[src/rtl/riscv_hazard_ctrl.sv]
// riscv_hazard_ctrl
// Central stall/flush sequencer for the 5-stage RISC-V pipeline.
//
// It handles three kinds of hazard: load-use hazards that forwarding cannot
// cover, branch/jump redirects resolved in EX, and instruction/data memory
// wait states. It also keeps a saturating stall performance counter and a
// sticky data-memory timeout flag.
//
// Parameters:
//   MEM_TIMEOUT - consecutive dmem wait cycles before timeout_err sets (1..255)
//   CNT_W       - width of stall_cnt
//
// Ports:
//   clk, rst_n            - pipeline clock, asynchronous active-low reset
//   ID_EX_MemRd           - the instruction in EX is a load
//   ID_EX_rd_idx          - destination register of the EX instruction
//   IF_ID_rs1_idx/rs2_idx - source registers of the ID instruction
//   IF_ID_use_rs2         - the ID instruction reads rs2
//   EX_branch_taken       - a branch/jump in EX redirects the PC
//   dmem_req, dmem_ready  - MEM stage request and completion handshake
//   imem_ready            - instruction fetch returns valid data this cycle
//   perf_clr              - synchronous clear of stall_cnt
//   pc_stall ... MEM_WB_flush - per-stage stall/flush controls (combinational)
//   hazard_state          - current FSM state (RUN/LDUSE/MEMWAIT/REDIRECT)
//   stall_cnt             - number of cycles with pc_stall=1, saturating
//   timeout_err           - sticky dmem timeout flag

module riscv_hazard_ctrl #(
    parameter int MEM_TIMEOUT = 16,
    parameter int CNT_W       = 32
) (
    input  logic             clk,
    input  logic             rst_n,
    input  logic             ID_EX_MemRd,
    input  logic [4:0]       ID_EX_rd_idx,
    input  logic [4:0]       IF_ID_rs1_idx,
    input  logic [4:0]       IF_ID_rs2_idx,
    input  logic             IF_ID_use_rs2,
    input  logic             EX_branch_taken,
    input  logic             dmem_req,
    input  logic             dmem_ready,
    input  logic             imem_ready,
    input  logic             perf_clr,
    output logic             pc_stall,
    output logic             IF_ID_stall,
    output logic             IF_ID_flush,
    output logic             ID_EX_stall,
    output logic             ID_EX_flush,
    output logic             EX_MEM_stall,
    output logic             MEM_WB_flush,
    output logic [1:0]       hazard_state,
    output logic [CNT_W-1:0] stall_cnt,
    output logic             timeout_err
);

    typedef enum logic [1:0] {
        ST_RUN      = 2'd0,
        ST_LDUSE    = 2'd1,
        ST_MEMWAIT  = 2'd2,
        ST_REDIRECT = 2'd3
    } state_t;

    localparam logic [7:0]       TIMEOUT_LIM = 8'(MEM_TIMEOUT);
    localparam logic [7:0]       WAIT_ONE    = 8'd1;
    localparam logic [CNT_W-1:0] CNT_ONE     = {{(CNT_W-1){1'b0}}, 1'b1};
    localparam logic [CNT_W-1:0] CNT_MAX     = {CNT_W{1'b1}};

    state_t           state_q, state_d;
    logic [7:0]       wait_cnt_q, wait_cnt_d;
    logic             timeout_err_q, timeout_err_d;
    logic [CNT_W-1:0] stall_cnt_q, stall_cnt_d;

    logic mem_wait;
    logic load_use;

    // A pending memory access that has not completed yet freezes the whole pipe.
    assign mem_wait = dmem_req & ~dmem_ready;

    // Register x0 is hard-wired to zero, so a load into it is never a hazard.
    assign load_use = ID_EX_MemRd & (ID_EX_rd_idx != 5'd0) &
                      ((ID_EX_rd_idx == IF_ID_rs1_idx) |
                       (IF_ID_use_rs2 & (ID_EX_rd_idx == IF_ID_rs2_idx)));

    // Prioritised control decode. Leaving LDUSE or MEMWAIT behaves exactly like
    // RUN. Only REDIRECT changes the decode, because it keeps waiting for the
    // fetch at the branch target.
    always_comb begin
        pc_stall     = 1'b0;
        IF_ID_stall  = 1'b0;
        IF_ID_flush  = 1'b0;
        ID_EX_stall  = 1'b0;
        ID_EX_flush  = 1'b0;
        EX_MEM_stall = 1'b0;
        MEM_WB_flush = 1'b0;
        state_d      = ST_RUN;

        if (mem_wait) begin
            // EX is frozen as well, so a taken branch waits here and is
            // serviced on the first cycle after the access completes.
            pc_stall     = 1'b1;
            IF_ID_stall  = 1'b1;
            ID_EX_stall  = 1'b1;
            EX_MEM_stall = 1'b1;
            MEM_WB_flush = 1'b1;
            state_d      = ST_MEMWAIT;
        end else if (EX_branch_taken) begin
            // The PC loads the target. The two wrong-path instructions are
            // flushed, and this overrides any load-use stall in the same cycle.
            IF_ID_flush = 1'b1;
            ID_EX_flush = 1'b1;
            state_d     = ST_REDIRECT;
        end else if (state_q == ST_REDIRECT) begin
            if (!imem_ready) begin
                pc_stall    = 1'b1;
                IF_ID_flush = 1'b1;
                state_d     = ST_REDIRECT;
            end
        end else if (load_use) begin
            pc_stall    = 1'b1;
            IF_ID_stall = 1'b1;
            ID_EX_flush = 1'b1;
            state_d     = ST_LDUSE;
        end else if (!imem_ready) begin
            pc_stall    = 1'b1;
            IF_ID_flush = 1'b1;
        end

        // Every control is quiet while reset is held.
        if (!rst_n) begin
            pc_stall     = 1'b0;
            IF_ID_stall  = 1'b0;
            IF_ID_flush  = 1'b0;
            ID_EX_stall  = 1'b0;
            ID_EX_flush  = 1'b0;
            EX_MEM_stall = 1'b0;
            MEM_WB_flush = 1'b0;
        end
    end

    // Wait counter, timeout flag and stall counter next-state logic.
    always_comb begin
        wait_cnt_d = 8'd0;
        if (mem_wait) begin
            wait_cnt_d = (wait_cnt_q < TIMEOUT_LIM) ? (wait_cnt_q + WAIT_ONE)
                                                    : wait_cnt_q;
        end

        // Sticky flag. It sets on the edge where the counter reaches the limit.
        timeout_err_d = timeout_err_q | (mem_wait & (wait_cnt_d == TIMEOUT_LIM));

        // A clear request takes precedence over counting a stall cycle.
        stall_cnt_d = stall_cnt_q;
        if (perf_clr) begin
            stall_cnt_d = '0;
        end else if (pc_stall && (stall_cnt_q != CNT_MAX)) begin
            stall_cnt_d = stall_cnt_q + CNT_ONE;
        end
    end

    always_ff @(posedge clk or negedge rst_n) begin
        if (!rst_n) begin
            state_q       <= ST_RUN;
            wait_cnt_q    <= 8'd0;
            timeout_err_q <= 1'b0;
            stall_cnt_q   <= '0;
        end else begin
            state_q       <= state_d;
            wait_cnt_q    <= wait_cnt_d;
            timeout_err_q <= timeout_err_d;
            stall_cnt_q   <= stall_cnt_d;
        end
    end

    assign hazard_state = state_q;
    assign stall_cnt    = stall_cnt_q;
    assign timeout_err  = timeout_err_q;

endmodule

[config.mk]
export PLATFORM = ihp-sg13g2
export DESIGN_NAME = riscv_hazard_ctrl
export DESIGN_NICKNAME = d
export VERILOG_FILES = /design/src/rtl/riscv_hazard_ctrl.sv
export SDC_FILE = /design/constraint.sdc
export NUM_CORES = 1
export LEC_CHECK = 0
export BUFFER_PORTS_ARGS = -buffer_cell sg13g2_buf_2
export CAP_MARGIN = 10
export CORE_ASPECT_RATIO = 0.5
export CORE_MARGIN = 20
export CORE_UTILIZATION = 45
export CTS_CLUSTER_DIAMETER = 30
export DETAILED_ROUTE_END_ITERATION = 16
export GPL_ROUTABILITY_DRIVEN = 0
export GPL_TIMING_DRIVEN = 0
export PLACE_DENSITY = 0.69
export SYNTH_ARGS = -nofsm -noshare
export SYNTH_HDL_FRONTEND = slang
export SYNTH_SLANG_ARGS = --single-unit
[constraint.sdc]
create_clock -name clk -period 2.2 [get_ports clk]
set_input_delay 0.22 -clock clk [delete_from_list [all_inputs] [get_ports clk]]
set_output_delay 0.22 -clock clk [all_outputs]
set_load 0.005 [all_outputs]
Word level (Yosys, flattened, before mapping):

Cells that the tools add are included.

* bits in registers: 43
* memories kept: 0
* bits in read-only memories: 0
* latch bits: 0
* bits in writable memories: 0
* logic and storage cells: 53

* multiplexer cells: 30
* eq/ne operators: 5
* $mul: 0
* reduce and logical (&&, ||, !) cells: 3
* shifts and indexed selects: 0
* div/mod/pow operators: 0
* add/subtract/negate cells: 2
* $lt $le $gt $ge: 1
* bitwise operators: 8

Operators with widths (count)
* $mux 32: 2
* $add 32x1->32 const B: 1
* $ne 32x32->1 const B: 1
* $mux 1: 22
* $mux 8: 2
* $eq 5x5->1: 2
* $add 8x1->8 const B: 1
* $eq 8x5->1 const B: 1
* $lt 8x5->1 const B: 1
* $mux 2: 4
* $and 1x1->1: 5
* $reduce_bool 5->1: 1
* $eq 2x2->1 const B: 1
* $or 1x1->1: 2
* $reduce_bool 2->1: 1
* $logic_and 1x1->1: 1
* $not 1->1: 1

Logic depth before layout (Yosys ltp):

Gate-level depths: netlist of run 1.

* depth after elaboration: 12
* mapped depth: 9
* gate-level depth less buffers: 6

Worst setup path before layout of run 1:

No wires, ideal clock.

* path type: register to register
* start: register stall_cnt_q[8], in the netlist stall_cnt[8]
* end: register stall_cnt_q[21], in the netlist stall_cnt[21]
* stages on the path, launching flop included: 9
* slack: 0.837 ns
* path buffers: 2
* data required time: 2.073 ns
* data arrival time: 1.236 ns
* setup time: 0.127 ns
* cell sequence: dfrbpq_1 > nand4_1 > nor4_2 > and4_1 > or3_1 > buf_8 > buf_16 > or3_1 > a21oi_2

* longest elaborated chain between the ends: 3
* elaborated cells between the ends (all ways): 6
* those cells by class: 1 x add/sub; 1 x eq/ne; 2 x mux; 2 x reduce/logical

Ends and longest elaborated chain
* from (decl): RTL line 71 `logic [CNT_W-1:0] stall_cnt_q, stall_cnt_d;`
* from (signal assigned): RTL line 170 `stall_cnt_q <= stall_cnt_d;`
* $add 32x1->32 or $ne 32x32->1 (tied branches): RTL line 156, 155
* $mux 32 or $logic_and 1x1->1 (tied branches): RTL line 155 `end else if (pc_stall && (stall_cnt_q != CNT_MAX)) begin`
* $mux 32 or $reduce_bool 2->1 (tied branches)

Parallel ways exist; a longest one is shown, timed or not. The select of a mux whose other input is x is not followed.
A chain may end at the register's enable or synchronous reset.

Worst setup path after layout of run 1:

Same ends and word-level chain as after synthesis.

==> summary.txt, run 1 <==
Pwr
  – Peak supply drop: 0.00246 V
  – Overall power: 1690 uW
  – Leakage: about 0.29 uW
  – Pwr dens: 306 nW/um^2

Clocking
  – Deepest clock path buffer count: 2
  – CTS tree: done
  – CTS Hold Bufs: 0
  – CTS sink cnt: 43
  – Root Driver: buf_8
  – H-tree Lvls: 3
  – Post-CTS setup buffer count: 0
  – Post-CTS resize count: 0
  – Clock-pin slew on the worst setup and hold paths: 30 ps
  – Total CTS buffers: 9
  – Clock Latency Late Sink: 170 ps

Layout
  – Net total in the final layout: approximately 390
  – Post-layout util: 57.1%
  – Layout cell share with drive strength beyond 1: 26.4%
  – Final instance area: 5520 um^2
  – Ant. Diodes: 0
  – Area Growth Syn to Fin: 20.9%

Place
  – DP Area: 5280 um^2
  – Input/output buffers: 65
  – HPWL after DPL: approximately 7600 um

Timing
  – Worst Tran Pin Value: 311 ps
  – Slew Viols, Final: 0
  – Worst rel slew slack: 87.6%
  – Fin. Hold Viols: 0
  – Max-fanout violation count: 0
  – Setup TNS: 0 ps
  – Final Skew: roughly 1.2 ps
  – FMAX: 536 MHz
  – RSZ-0062 raised after global routing: no
  – Final setup viols: 0
  – Min Tclk post-route: 1870 ps
  – Final period util: 84.8%

Synthesis
  – Avg Cell Area, Syn: 16.8 um^2
  – Synth cell count leaders: dfrbpq_1, a21oi_1, o21ai_1
  – Syn nets: 296
  – Synthesized instance count: ~270
  – Post-synth top area share: 46.2%
  – Synthesis Warnings: 1
  – Seq/Total Area, Yosys: about 46%
  – Area leader, netlist: dfrbpq_1
  – Top cells by area, synth: dfrbpq_1, a21oi_1, o21ai_1
  – Post-synthesis register bit count: 43
  – Distinct cells, synth: 35
  – Count leader, synth: dfrbpq_1
  – Ys flop type: dfrbpq_1
  – Post-synthesis cell area: 4560 um^2

Run status
  – Status: finished clean

Detailed routing
  – Routed WL: ~9500 um
  – Via/cell ratio: 6.24
  – Max layer used: Metal4
  – Metal3 WL: 3820 um
  – Antenna Nets Post-Route: 0
  – Initial DRC Count: 146
  – Metal4 Wirelength: 185 um
  – Avg WL per Cell: 25.8 um
  – DRC viols: 0
  – DRT Metal2 WL: 5490 um
  – Via Count: 2,298
  – DRT Pass-1 Iters: 4

Global route
  – Initial antenna violation count: 0
  – Largest net degree at the start of global routing: 9
  – Number of global-route vias before repair: around 2,400
  – First-pass GRT wire length: 15,300 um
  – Grt total ovfl: 0
  – GRT Util Overall: 6.59%

Floorplanning
  – Chip Height: 111 um
  – Initial Utilization: 47.2%
  – Core box area: approximately 9700 um^2
  – Top Ports: 66
  – Die W: 182 um
  – Tap cells: 0
  – Rows: 18
  – Die area: 20,300 um^2

Critical path
  – Worst EP required: 2250 ps
  – Crit end category: register
  – Crit Path Max Fanout: 8
  – Crit path launch type: register
  – Setup CP Type: reg -> reg
  – Crit path DAT: between 1500 and 2000 ps

Run
  – Max cap viols: 0

Hold path
  – Worst Hold Class: reg -> reg
flip-flops by register name (all words and copies together), names as in the netlist:
signal	flops
stall_cnt	32
wait_cnt_q	8
hazard_state	2
timeout_err	1
power breakdown:
part           switching, uW  internal [uW]
Clock                    210            307
Sequential              3.78           1060
Combinational           58.4           47.2
Total                    272           1410
layout make-up:
cell class                 instances  area, um^2
multi-input combinational        202        2180
fill                             532        4150
inverter                          14        76.2
clock inverter                     5        27.2
timing repair buffer              82         713
sequential                        43        2110
buffer                            13         198
clock buffer                       9         212
cell families after synthesis:
logic type | after synthesis | share of synthesized area (%)
and+or+nand+nor | 121 | 27.2
AOI/OAI and AO/OA | 56 | 12.2
DFF | 43 | 46.2
buffers and inverters | 27 | 6.00
xor gates and xnor gates | 18 | 5.73
muxes | 7 | 2.78
final timing paths:
| path | start | to | slack (ps) | cells past startpoint |
|---|---|---|---|---|
| setup / recovery | stall_cnt[8]$_DFFE_PN0P_ | stall_cnt[21]$_DFFE_PN0P_ | 330 | 9 |
| min in group asynchronous | rst_n | stall_cnt[5]$_DFFE_PN0P_ | 420 | 2 |
| hold reg to reg | wait_cnt_q[6]$_DFF_PN0_ | wait_cnt_q[6]$_DFF_PN0_ | 270 | 1 |
| setup reg to reg | stall_cnt[8]$_DFFE_PN0P_ | stall_cnt[21]$_DFFE_PN0P_ | 330 | 9 |
| max in group asynchronous | rst_n | stall_cnt[29]$_DFFE_PN0P_ | 1470 | 3 |
| hold / removal | wait_cnt_q[6]$_DFF_PN0_ | wait_cnt_q[6]$_DFF_PN0_ | 270 | 1 |
critical path, stage by stage (launching register included):
cell	delay, ps
dfrbpq_1	230
nand4_1	310
nor4_2	280
and4_1	240
or3_1	130
buf_8	100
buf_16	70
buf_1	180
o21ai_1	130
a21oi_2	70
metal layers:
metal | GRT usage (%) | up-vias
Metal3 | 9.62 | 48
Metal2 | 17.8 | 1053
Metal4 | 0 | 0
Metal5 | 0 | -
Metal1 | - | 1197
per-stage QoR:
stage / cells / hold WS, ps / setup slack [ps]
CTS: 368 / 275 / 334
finish: 368 / 271 / 335
global route: 368 / 285 / 124
detailed placement: 354 / 267 / 240
global placement: 337 / 265 / 205
floorplan: 272 / 254 / 837
placed cells by master, fill, tap and decap left out, types with 6 or more instances in the layout:
cell	instances
a21oi_1	24
and2_1	8
and4_1	6
buf_1	24
buf_2	67
buf_8	10
dfrbpq_1	43
inv_1	19
mux2_1	7
nand2_1	11
nand3_1	14
nand4_1	10
nor2_1	20
nor2b_1	10
o21ai_1	22
or3_1	14
or3_2	7
xnor2_1	7
xor2_1	11
Power figures use the tool's default switching activity.
==> inputs of run 2 (changes only) <==
--- a/config.mk
+++ b/config.mk
@@ -14,7 +14,7 @@
 export DETAILED_ROUTE_END_ITERATION = 16
 export GPL_ROUTABILITY_DRIVEN = 0
 export GPL_TIMING_DRIVEN = 0
-export PLACE_DENSITY = 0.69
+export PLACE_DENSITY = 0.72
 export SYNTH_ARGS = -nofsm -noshare
 export SYNTH_HDL_FRONTEND = slang
 export SYNTH_SLANG_ARGS = --single-unit
==> constraint.sdc (replaced) <==
create_clock -name clk -period 1.5 [get_ports clk]
set_input_delay 0.15 -clock clk [delete_from_list [all_inputs] [get_ports clk]]
set_output_delay 0.15 -clock clk [all_outputs]
set_load 0.005 [all_outputs]
==> summary.txt, run 2 (synthesis results as in run 1) <==
Run status
  – Status: finished clean

Place
  – Placed Cells incl. Taps: 354 (unchanged)
  – HPWL after DPL: 7580 um (-0.24%)
  – DP Area: 5280 um^2 (unchanged)
  – Pre-CTS setup slack: -373 ps (-612 ps)
  – Input/output buffers: 65 (unchanged)

Layout
  – Max reg flops: 32 (unchanged)
  – Net total in the final layout: 404 (+3.9%)
  – Fin cells: 383 (+4.1%)
  – Most common cell after layout, fill and taps aside: buf_2
  – Area Growth Syn to Fin: 27.0%
  – Final instance area: 5800 um^2 (+5.1%)
  – Most frequent cells in the layout: buf_2, dfrbpq_1, buf_1, a21oi_1, o21ai_1
  – # fillers: 509 (-4.3%)
  – Ant. Diodes: 0 (unchanged)
  – Layout cell share with drive strength beyond 1: 31.3% (+5.0 points)

Timing
  – Worst rel slew slack: 90.1% (+2.5 points)
  – Final setup viols: 0 (unchanged)
  – Final Skew: 3.32 ps (+2.12 ps)
  – FMAX: 669 MHz (+25%)
  – Setup WS post-layout: 4.32 ps (-331 ps)
  – Worst hold margin: 213 ps (-57.6 ps)
  – Final period util: 99.7% (+15 points)
  – RSZ-0062 raised after global routing: yes
  – Setup TNS: 0 ps (unchanged)
  – Max-fanout violation count: 0 (unchanged)
  – Worst Tran Pin Value: 248 ps (-63.3 ps)
  – Slew Viols, Final: 0 (unchanged)
  – Fin. Hold Viols: 0 (unchanged)
  – Min Tclk post-route: 1500 ps (-369 ps)

Pwr
  – Peak supply drop: 0.00315 V (+28%)
  – Leakage: 0.278 uW (-3.6%)
  – Pwr dens: 430 nW/um^2 (+41%)

Clocking
  – Root Driver: buf_8
  – Total CTS buffers: 9 (unchanged)
  – Clock-pin slew on the worst setup and hold paths: 30 ps (about the same)
  – H-tree Lvls: 3 (unchanged)
  – Deepest clock path buffer count: 2 (unchanged)
  – CTS sink cnt: 43 (unchanged)
  – CTS Hold Bufs: 0 (unchanged)
  – Clock Latency Late Sink: 170 ps (about the same)
  – CTS tree: done

Floorplanning
  – Rows: 18 (unchanged)
  – Chip Height: 111 um (unchanged)
  – Die area: 20,300 um^2 (unchanged)
  – Tap cells: 0 (unchanged)
  – Core box area: 9670 um^2 (unchanged)
  – Initial Utilization: 47.2% (unchanged)
  – Die W: 182 um (unchanged)
  – Top Ports: 66 (unchanged)

Run
  – Max cap viols: 0 (unchanged)

Critical path
  – Crit path launch type: register
  – Crit end category: register
  – FF-to-FF setup slack: 4 ps (-330 ps)
  – Slowest stage delay, CP: 230 ps (-80 ps)
  – CP bufs+invs: 3 (unchanged)
  – Reg2reg path depth: 9 (unchanged)
  – Crit path DAT: 1540 ps (-380 ps)
  – Critical-path cell list: nand4_1 > nor4_2 > and4_1 > or3_1 > buf_8 > buf_16 > buf_16 > o21ai_1 > a21oi_1
  – Crit Path Max Fanout: 8 (unchanged)
  – R2R Path Start: stall_cnt[8]$_DFFE_PN0P_
  – Critical Path Slowest Stage Cell: nor4_2
  – Top delay family on crit path: simple AND/OR/NAND/NOR gates
  – Stages on the worst setup path: 9 (unchanged)
  – Setup CP Type: reg -> reg
  – Worst EP required: 1540 ps (-710 ps)
  – Reg2reg end: stall_cnt[6]$_DFFE_PN0P_
  – Worst setup path endpoint: stall_cnt[6]$_DFFE_PN0P_
  – Most common cell on crit path: buf_16
  – CP Launch Point: stall_cnt[8]$_DFFE_PN0P_

Detailed routing
  – DRC viols: 0 (unchanged)
  – Via Count: 2,367 (+3.0%)
  – Initial DRC Count: 180 (+23%)
  – Routed WL: 9770 um (+2.9%)
  – Via/cell ratio: 6.18 (-1.0%)
  – Avg WL per Cell: 25.5 um (-1.2%)
  – Antenna Nets Post-Route: 0 (unchanged)
  – DRT Pass-1 Iters: 4 (unchanged)

Global route
  – GRT Util Overall: 6.52% (-0.073 points)
  – Number of global-route vias before repair: 2,334 (-1.1%)
  – Initial antenna violation count: 0 (unchanged)
  – Largest net degree at the start of global routing: 9 (unchanged)
  – First-pass GRT wire length: 15,200 um (-0.85%)
  – Grt total ovfl: 0 (unchanged)

Hold path
  – Hold Startpoint: perf_clr
  – Worst Hold Class: in -> reg
## run 2: changes by cell type in the layout (fill, tap and decap cells not counted), sizes merged
| cell | before | now |
|---|---|---|
| buf | 104 | 119 |
## run 2: repair_timing
| item | 4_1_cts | 5_1_grt |
|---|---|---|
| setup buffers | 7 | 9 |
| pin swaps | 7 | 16 |
| cloned | 0 | 0 |
| setup endpoints to repair | 27 | 26 |
| resized for setup | 15 | 17 |
## run 2: worst min-delay path: stages
cell	delay [ps]
buf_2	60
nor2_1	30
mux2_1	100
## run 2: area by class of cell
type                    instances  area, um^2  share of cell area, %
flip-flops and latches         43        2120                   36.6
inverters                      14        78.0                   1.35
multi-input cells             202        2220                   38.2
plain buffers                  13         212                   3.66
clock buffers                   9         212                   3.66
repair buffers                 97         931                   16.1
clock inverters                 5        27.2                  0.469
## run 2: how the worst min path moves through the flow
stage | endpoint | slack, ps | cells past startpoint
6_report | stall_cnt[24]$_DFFE_PN0P_ | 210 | 3
5_1_grt | stall_cnt[24]$_DFFE_PN0P_ | 210 | 3
4_1_cts | stall_cnt[24]$_DFFE_PN0P_ | 210 | 3
3_5_place_dp | wait_cnt_q[6]$_DFF_PN0_ | 270 | 1
3_3_place_gp | wait_cnt_q[6]$_DFF_PN0_ | 260 | 1
2_1_floorplan | hazard_state[0]$_DFF_PN0_ | 250 | 0
## run 2: through the flow
stage / util (%) / total power (uW)
finish: 60.0 / 2500
global route: 60.0 / 2570
CTS: 58.0 / 2490
detailed placement: 54.6 / 1730
global placement: 53.3 / 1710
floorplan: - / 1650
## run 2: power breakdown
part           internal, uW  switching (uW)
logic                  83.2            89.6
registers              1560            5.57
clock network           451             309
## run 2: layer usage
metal   share of wire, %  up-vias  GRT usage [%]  wire [um]
Metal1                 -     1222              -          -
Metal2                58     1087           18.2       5630
Metal3                39       58           9.11       3840
Metal4               3.1        0              0        305
Metal5                 0        -              0          0
==> inputs of run 3 (changes only) <==
--- a/config.mk
+++ b/config.mk
@@ -7,7 +7,7 @@
 export LEC_CHECK = 0
 export BUFFER_PORTS_ARGS = -buffer_cell sg13g2_buf_2
 export CAP_MARGIN = 10
-export CORE_ASPECT_RATIO = 0.5
+export CORE_ASPECT_RATIO = 2
 export CORE_MARGIN = 20
 export CORE_UTILIZATION = 45
 export CTS_CLUSTER_DIAMETER = 30
==> constraint.sdc (replaced) <==
create_clock -name clk -period 1.5 [get_ports clk]
set_input_delay 0.225 -clock clk [delete_from_list [all_inputs] [get_ports clk]]
set_output_delay 0.225 -clock clk [all_outputs]
set_load 0.005 [all_outputs]
==> summary.txt, run 3 (synthesis results as in run 1) <==
Run status
  – Status: finished clean

Global route
  – Initial antenna violation count: 0 (unchanged)
  – GRT Util Overall: 7.44% (+0.92 points)
  – First-pass GRT wire length: 16,000 um (+5.5%)
  – Number of global-route vias before repair: 2,295 (-1.7%)
  – Grt total ovfl: 0 (unchanged)
  – Largest net degree at the start of global routing: 9 (unchanged)

Pwr
  – P_int: 1860 uW (-11%)
  – Net Sw Frac: 16.9% (+0.66 points)
  – Comb power frac: 7.7% (+0.8 points)
  – Leakage: 0.275 uW (-1.0%)
  – Pwr dens: 392 nW/um^2 (-8.9%)
  – Peak supply drop: 0.00709 V (+120%)
  – Clk network pwr share: 22.9% (-7.6 points)
  – Sequential share of power: 69.3% (+6.7 points)
  – Switch Pwr: 378 uW (-6.5%)

Clocking
  – H-tree Lvls: 3 (unchanged)
  – CTS sink cnt: 43 (unchanged)
  – Deepest clock path buffer count: 2 (unchanged)
  – Clock-pin slew on the worst setup and hold paths: 50 ps (+20 ps)
  – CTS tree: done
  – Root Driver: buf_4
  – Clock Latency Late Sink: 240 ps (+70 ps)
  – Total CTS buffers: 9 (unchanged)

Detailed routing
  – Via/cell ratio: 6.14 (-0.69%)
  – DRC viols: 0 (unchanged)
  – Antenna Nets Post-Route: 0 (unchanged)
  – Via Count: 2,363 (-0.17%)
  – Initial DRC Count: 123 (-32%)
  – Metal3 WL: 3640 um (-5.4%)
  – Avg WL per Cell: 27.4 um (+7.4%)
  – DRT Pass-1 Iters: 4 (unchanged)
  – Routed WL: 10,600 um (+8.0%)
  – Metal4 Wirelength: 258 um (-15%)
  – DRT Metal2 WL: 6660 um (+18%)
  – Max layer used: Metal4

Layout
  – Layout cell share with drive strength beyond 1: 30.9% (-0.42 points)
  – Max reg flops: 32 (unchanged)
  – Final instance area: 5720 um^2 (-1.3%)
  – Fin cells: 385 (+0.52%)
  – # fillers: 539 (+5.9%)
  – Net total in the final layout: 406 (+0.50%)
  – Most frequent cells in the layout: buf_2, dfrbpq_1, buf_1, a21oi_1, o21ai_1
  – Ant. Diodes: 0 (unchanged)
  – Most common cell after layout, fill and taps aside: buf_2
  – Area Growth Syn to Fin: 25.3%

Floorplanning
  – Top Ports: 66 (unchanged)
  – Chip Height: 182 um (+64%)
  – Tap cells: 0 (unchanged)
  – Rows: 36 (+18)
  – Die W: 111 um (-39%)
  – Initial Utilization: 47.2% (unchanged)
  – Die area: 20,300 um^2 (unchanged)
  – Core box area: 9670 um^2 (unchanged)

Timing
  – Slew Viols, Final: 0 (unchanged)
  – Min Tclk post-route: 1440 ps (-58.3 ps)
  – FMAX: 696 MHz (+4.1%)
  – Fin. Hold Viols: 0 (unchanged)
  – RSZ-0062 raised after global routing: yes
  – Worst Tran Pin Value: 246 ps (-1.66 ps)
  – Max-fanout violation count: 0 (unchanged)
  – Final Skew: 10.8 ps (+7.49 ps)
  – Final period util: 95.8% (-3.9 points)
  – Final setup viols: 0 (unchanged)
  – Worst hold margin: 221 ps (+7.64 ps)
  – Worst rel slew slack: 90.2% (about the same)

Hold path
  – Worst Hold Class: in -> reg

Critical path
  – Crit path launch type: register
  – Crit path DAT: 1550 ps (about the same)
  – Crit end category: register
  – Crit Path Max Fanout: 8 (unchanged)
  – Setup CP Type: reg -> reg
  – Worst EP required: 1610 ps (+70 ps)

Place
  – HPWL after DPL: 8120 um (+7.1%)
  – Input/output buffers: 65 (unchanged)
  – DP Area: 5280 um^2 (unchanged)
  – Placed Cells incl. Taps: 354 (unchanged)

Run
  – Max cap viols: 0 (unchanged)
[run 3: changes by cell type in the layout (fill, tap and decap cells not counted)]
cell,delta
buf_8,-9
a21oi_2,-2
inv_2,-1
a21oi_1,+2
dfrbpq_1,-2
buf_2,+1
nor2_2,-1
buf_1,+1
inv_1,+1
dfrbpq_2,+2
buf_4,+9
nor2_1,+1
[run 3: cell type report]
type                       count  area [um^2]  area share [%]
buffer                        13          203            3.55
clock buffer                   9          131            2.28
clock inverter                 5         27.2           0.476
inverter                      14         76.2            1.33
multi-input combinational    202         2200            38.5
sequential                    43         2120            37.2
timing repair buffer          99          956            16.7
[run 3: critical path: stages, from the launching register on]
cell	delay, ps
dfrbpq_2	210
nand4_1	200
nor4_2	220
and4_1	200
or3_1	110
buf_8	90
buf_16	70
buf_16	70
o21ai_1	60
a21oi_1	70
[run 3: path summary, 6_finish.rpt]
check / start / endpoint / slack [ps] / cells after the start
worst max register to register: stall_cnt[3]$_DFFE_PN0P_ / stall_cnt[2]$_DFFE_PN0P_ / 60 / 9
min in group asynchronous: rst_n / stall_cnt[21]$_DFFE_PN0P_ / 270 / 1
max in group asynchronous: rst_n / stall_cnt[13]$_DFFE_PN0P_ / 760 / 3
worst min-delay path: perf_clr / stall_cnt[24]$_DFFE_PN0P_ / 220 / 3
worst min register to register: wait_cnt_q[5]$_DFF_PN0_ / wait_cnt_q[5]$_DFF_PN0_ / 280 / 1
worst max-delay path: stall_cnt[3]$_DFFE_PN0P_ / stall_cnt[2]$_DFFE_PN0P_ / 60 / 9
[run 3: repair_timing]
| item | in CTS | in global routing |
|---|---|---|
| setup buffers | 7 | 11 |
| endpoints found under the setup margin | 31 | 26 |
| gates resized for setup | 17 | 13 |
| pin swaps | 7 | 17 |
| hold buffers | 0 | 0 |
[run 3: power by group through the flow]
stage	combinational [uW]	clock [uW]	sequential [uW]
2_1_floorplan	73.7	0	1570
3_3_place_gp	142	0	1570
3_5_place_dp	156	0	1570
4_1_cts	160	525	1550
5_1_grt	189	571	1550
6_report	173	514	1550
[run 3: per-stage QoR]
stage	setup slack [ps]	TNS [ps]	utilization (%)	power, uW
finish	62.6	0	59.2	2240
global route	-15.8	-28.4	59.2	2310
CTS	3.93	0	57.2	2240
detailed placement	-553	-14230	54.6	1730
global placement	-488	-13430	53.3	1720
floorplan	137	0	-	1650
[run 3: layer usage]
metal   track usage, %  vias to the layer above
Metal5               0                        -
Metal3            8.78                       57
Metal4          0.0235                        0
Metal1               -                     1224
Metal2            22.8                     1082
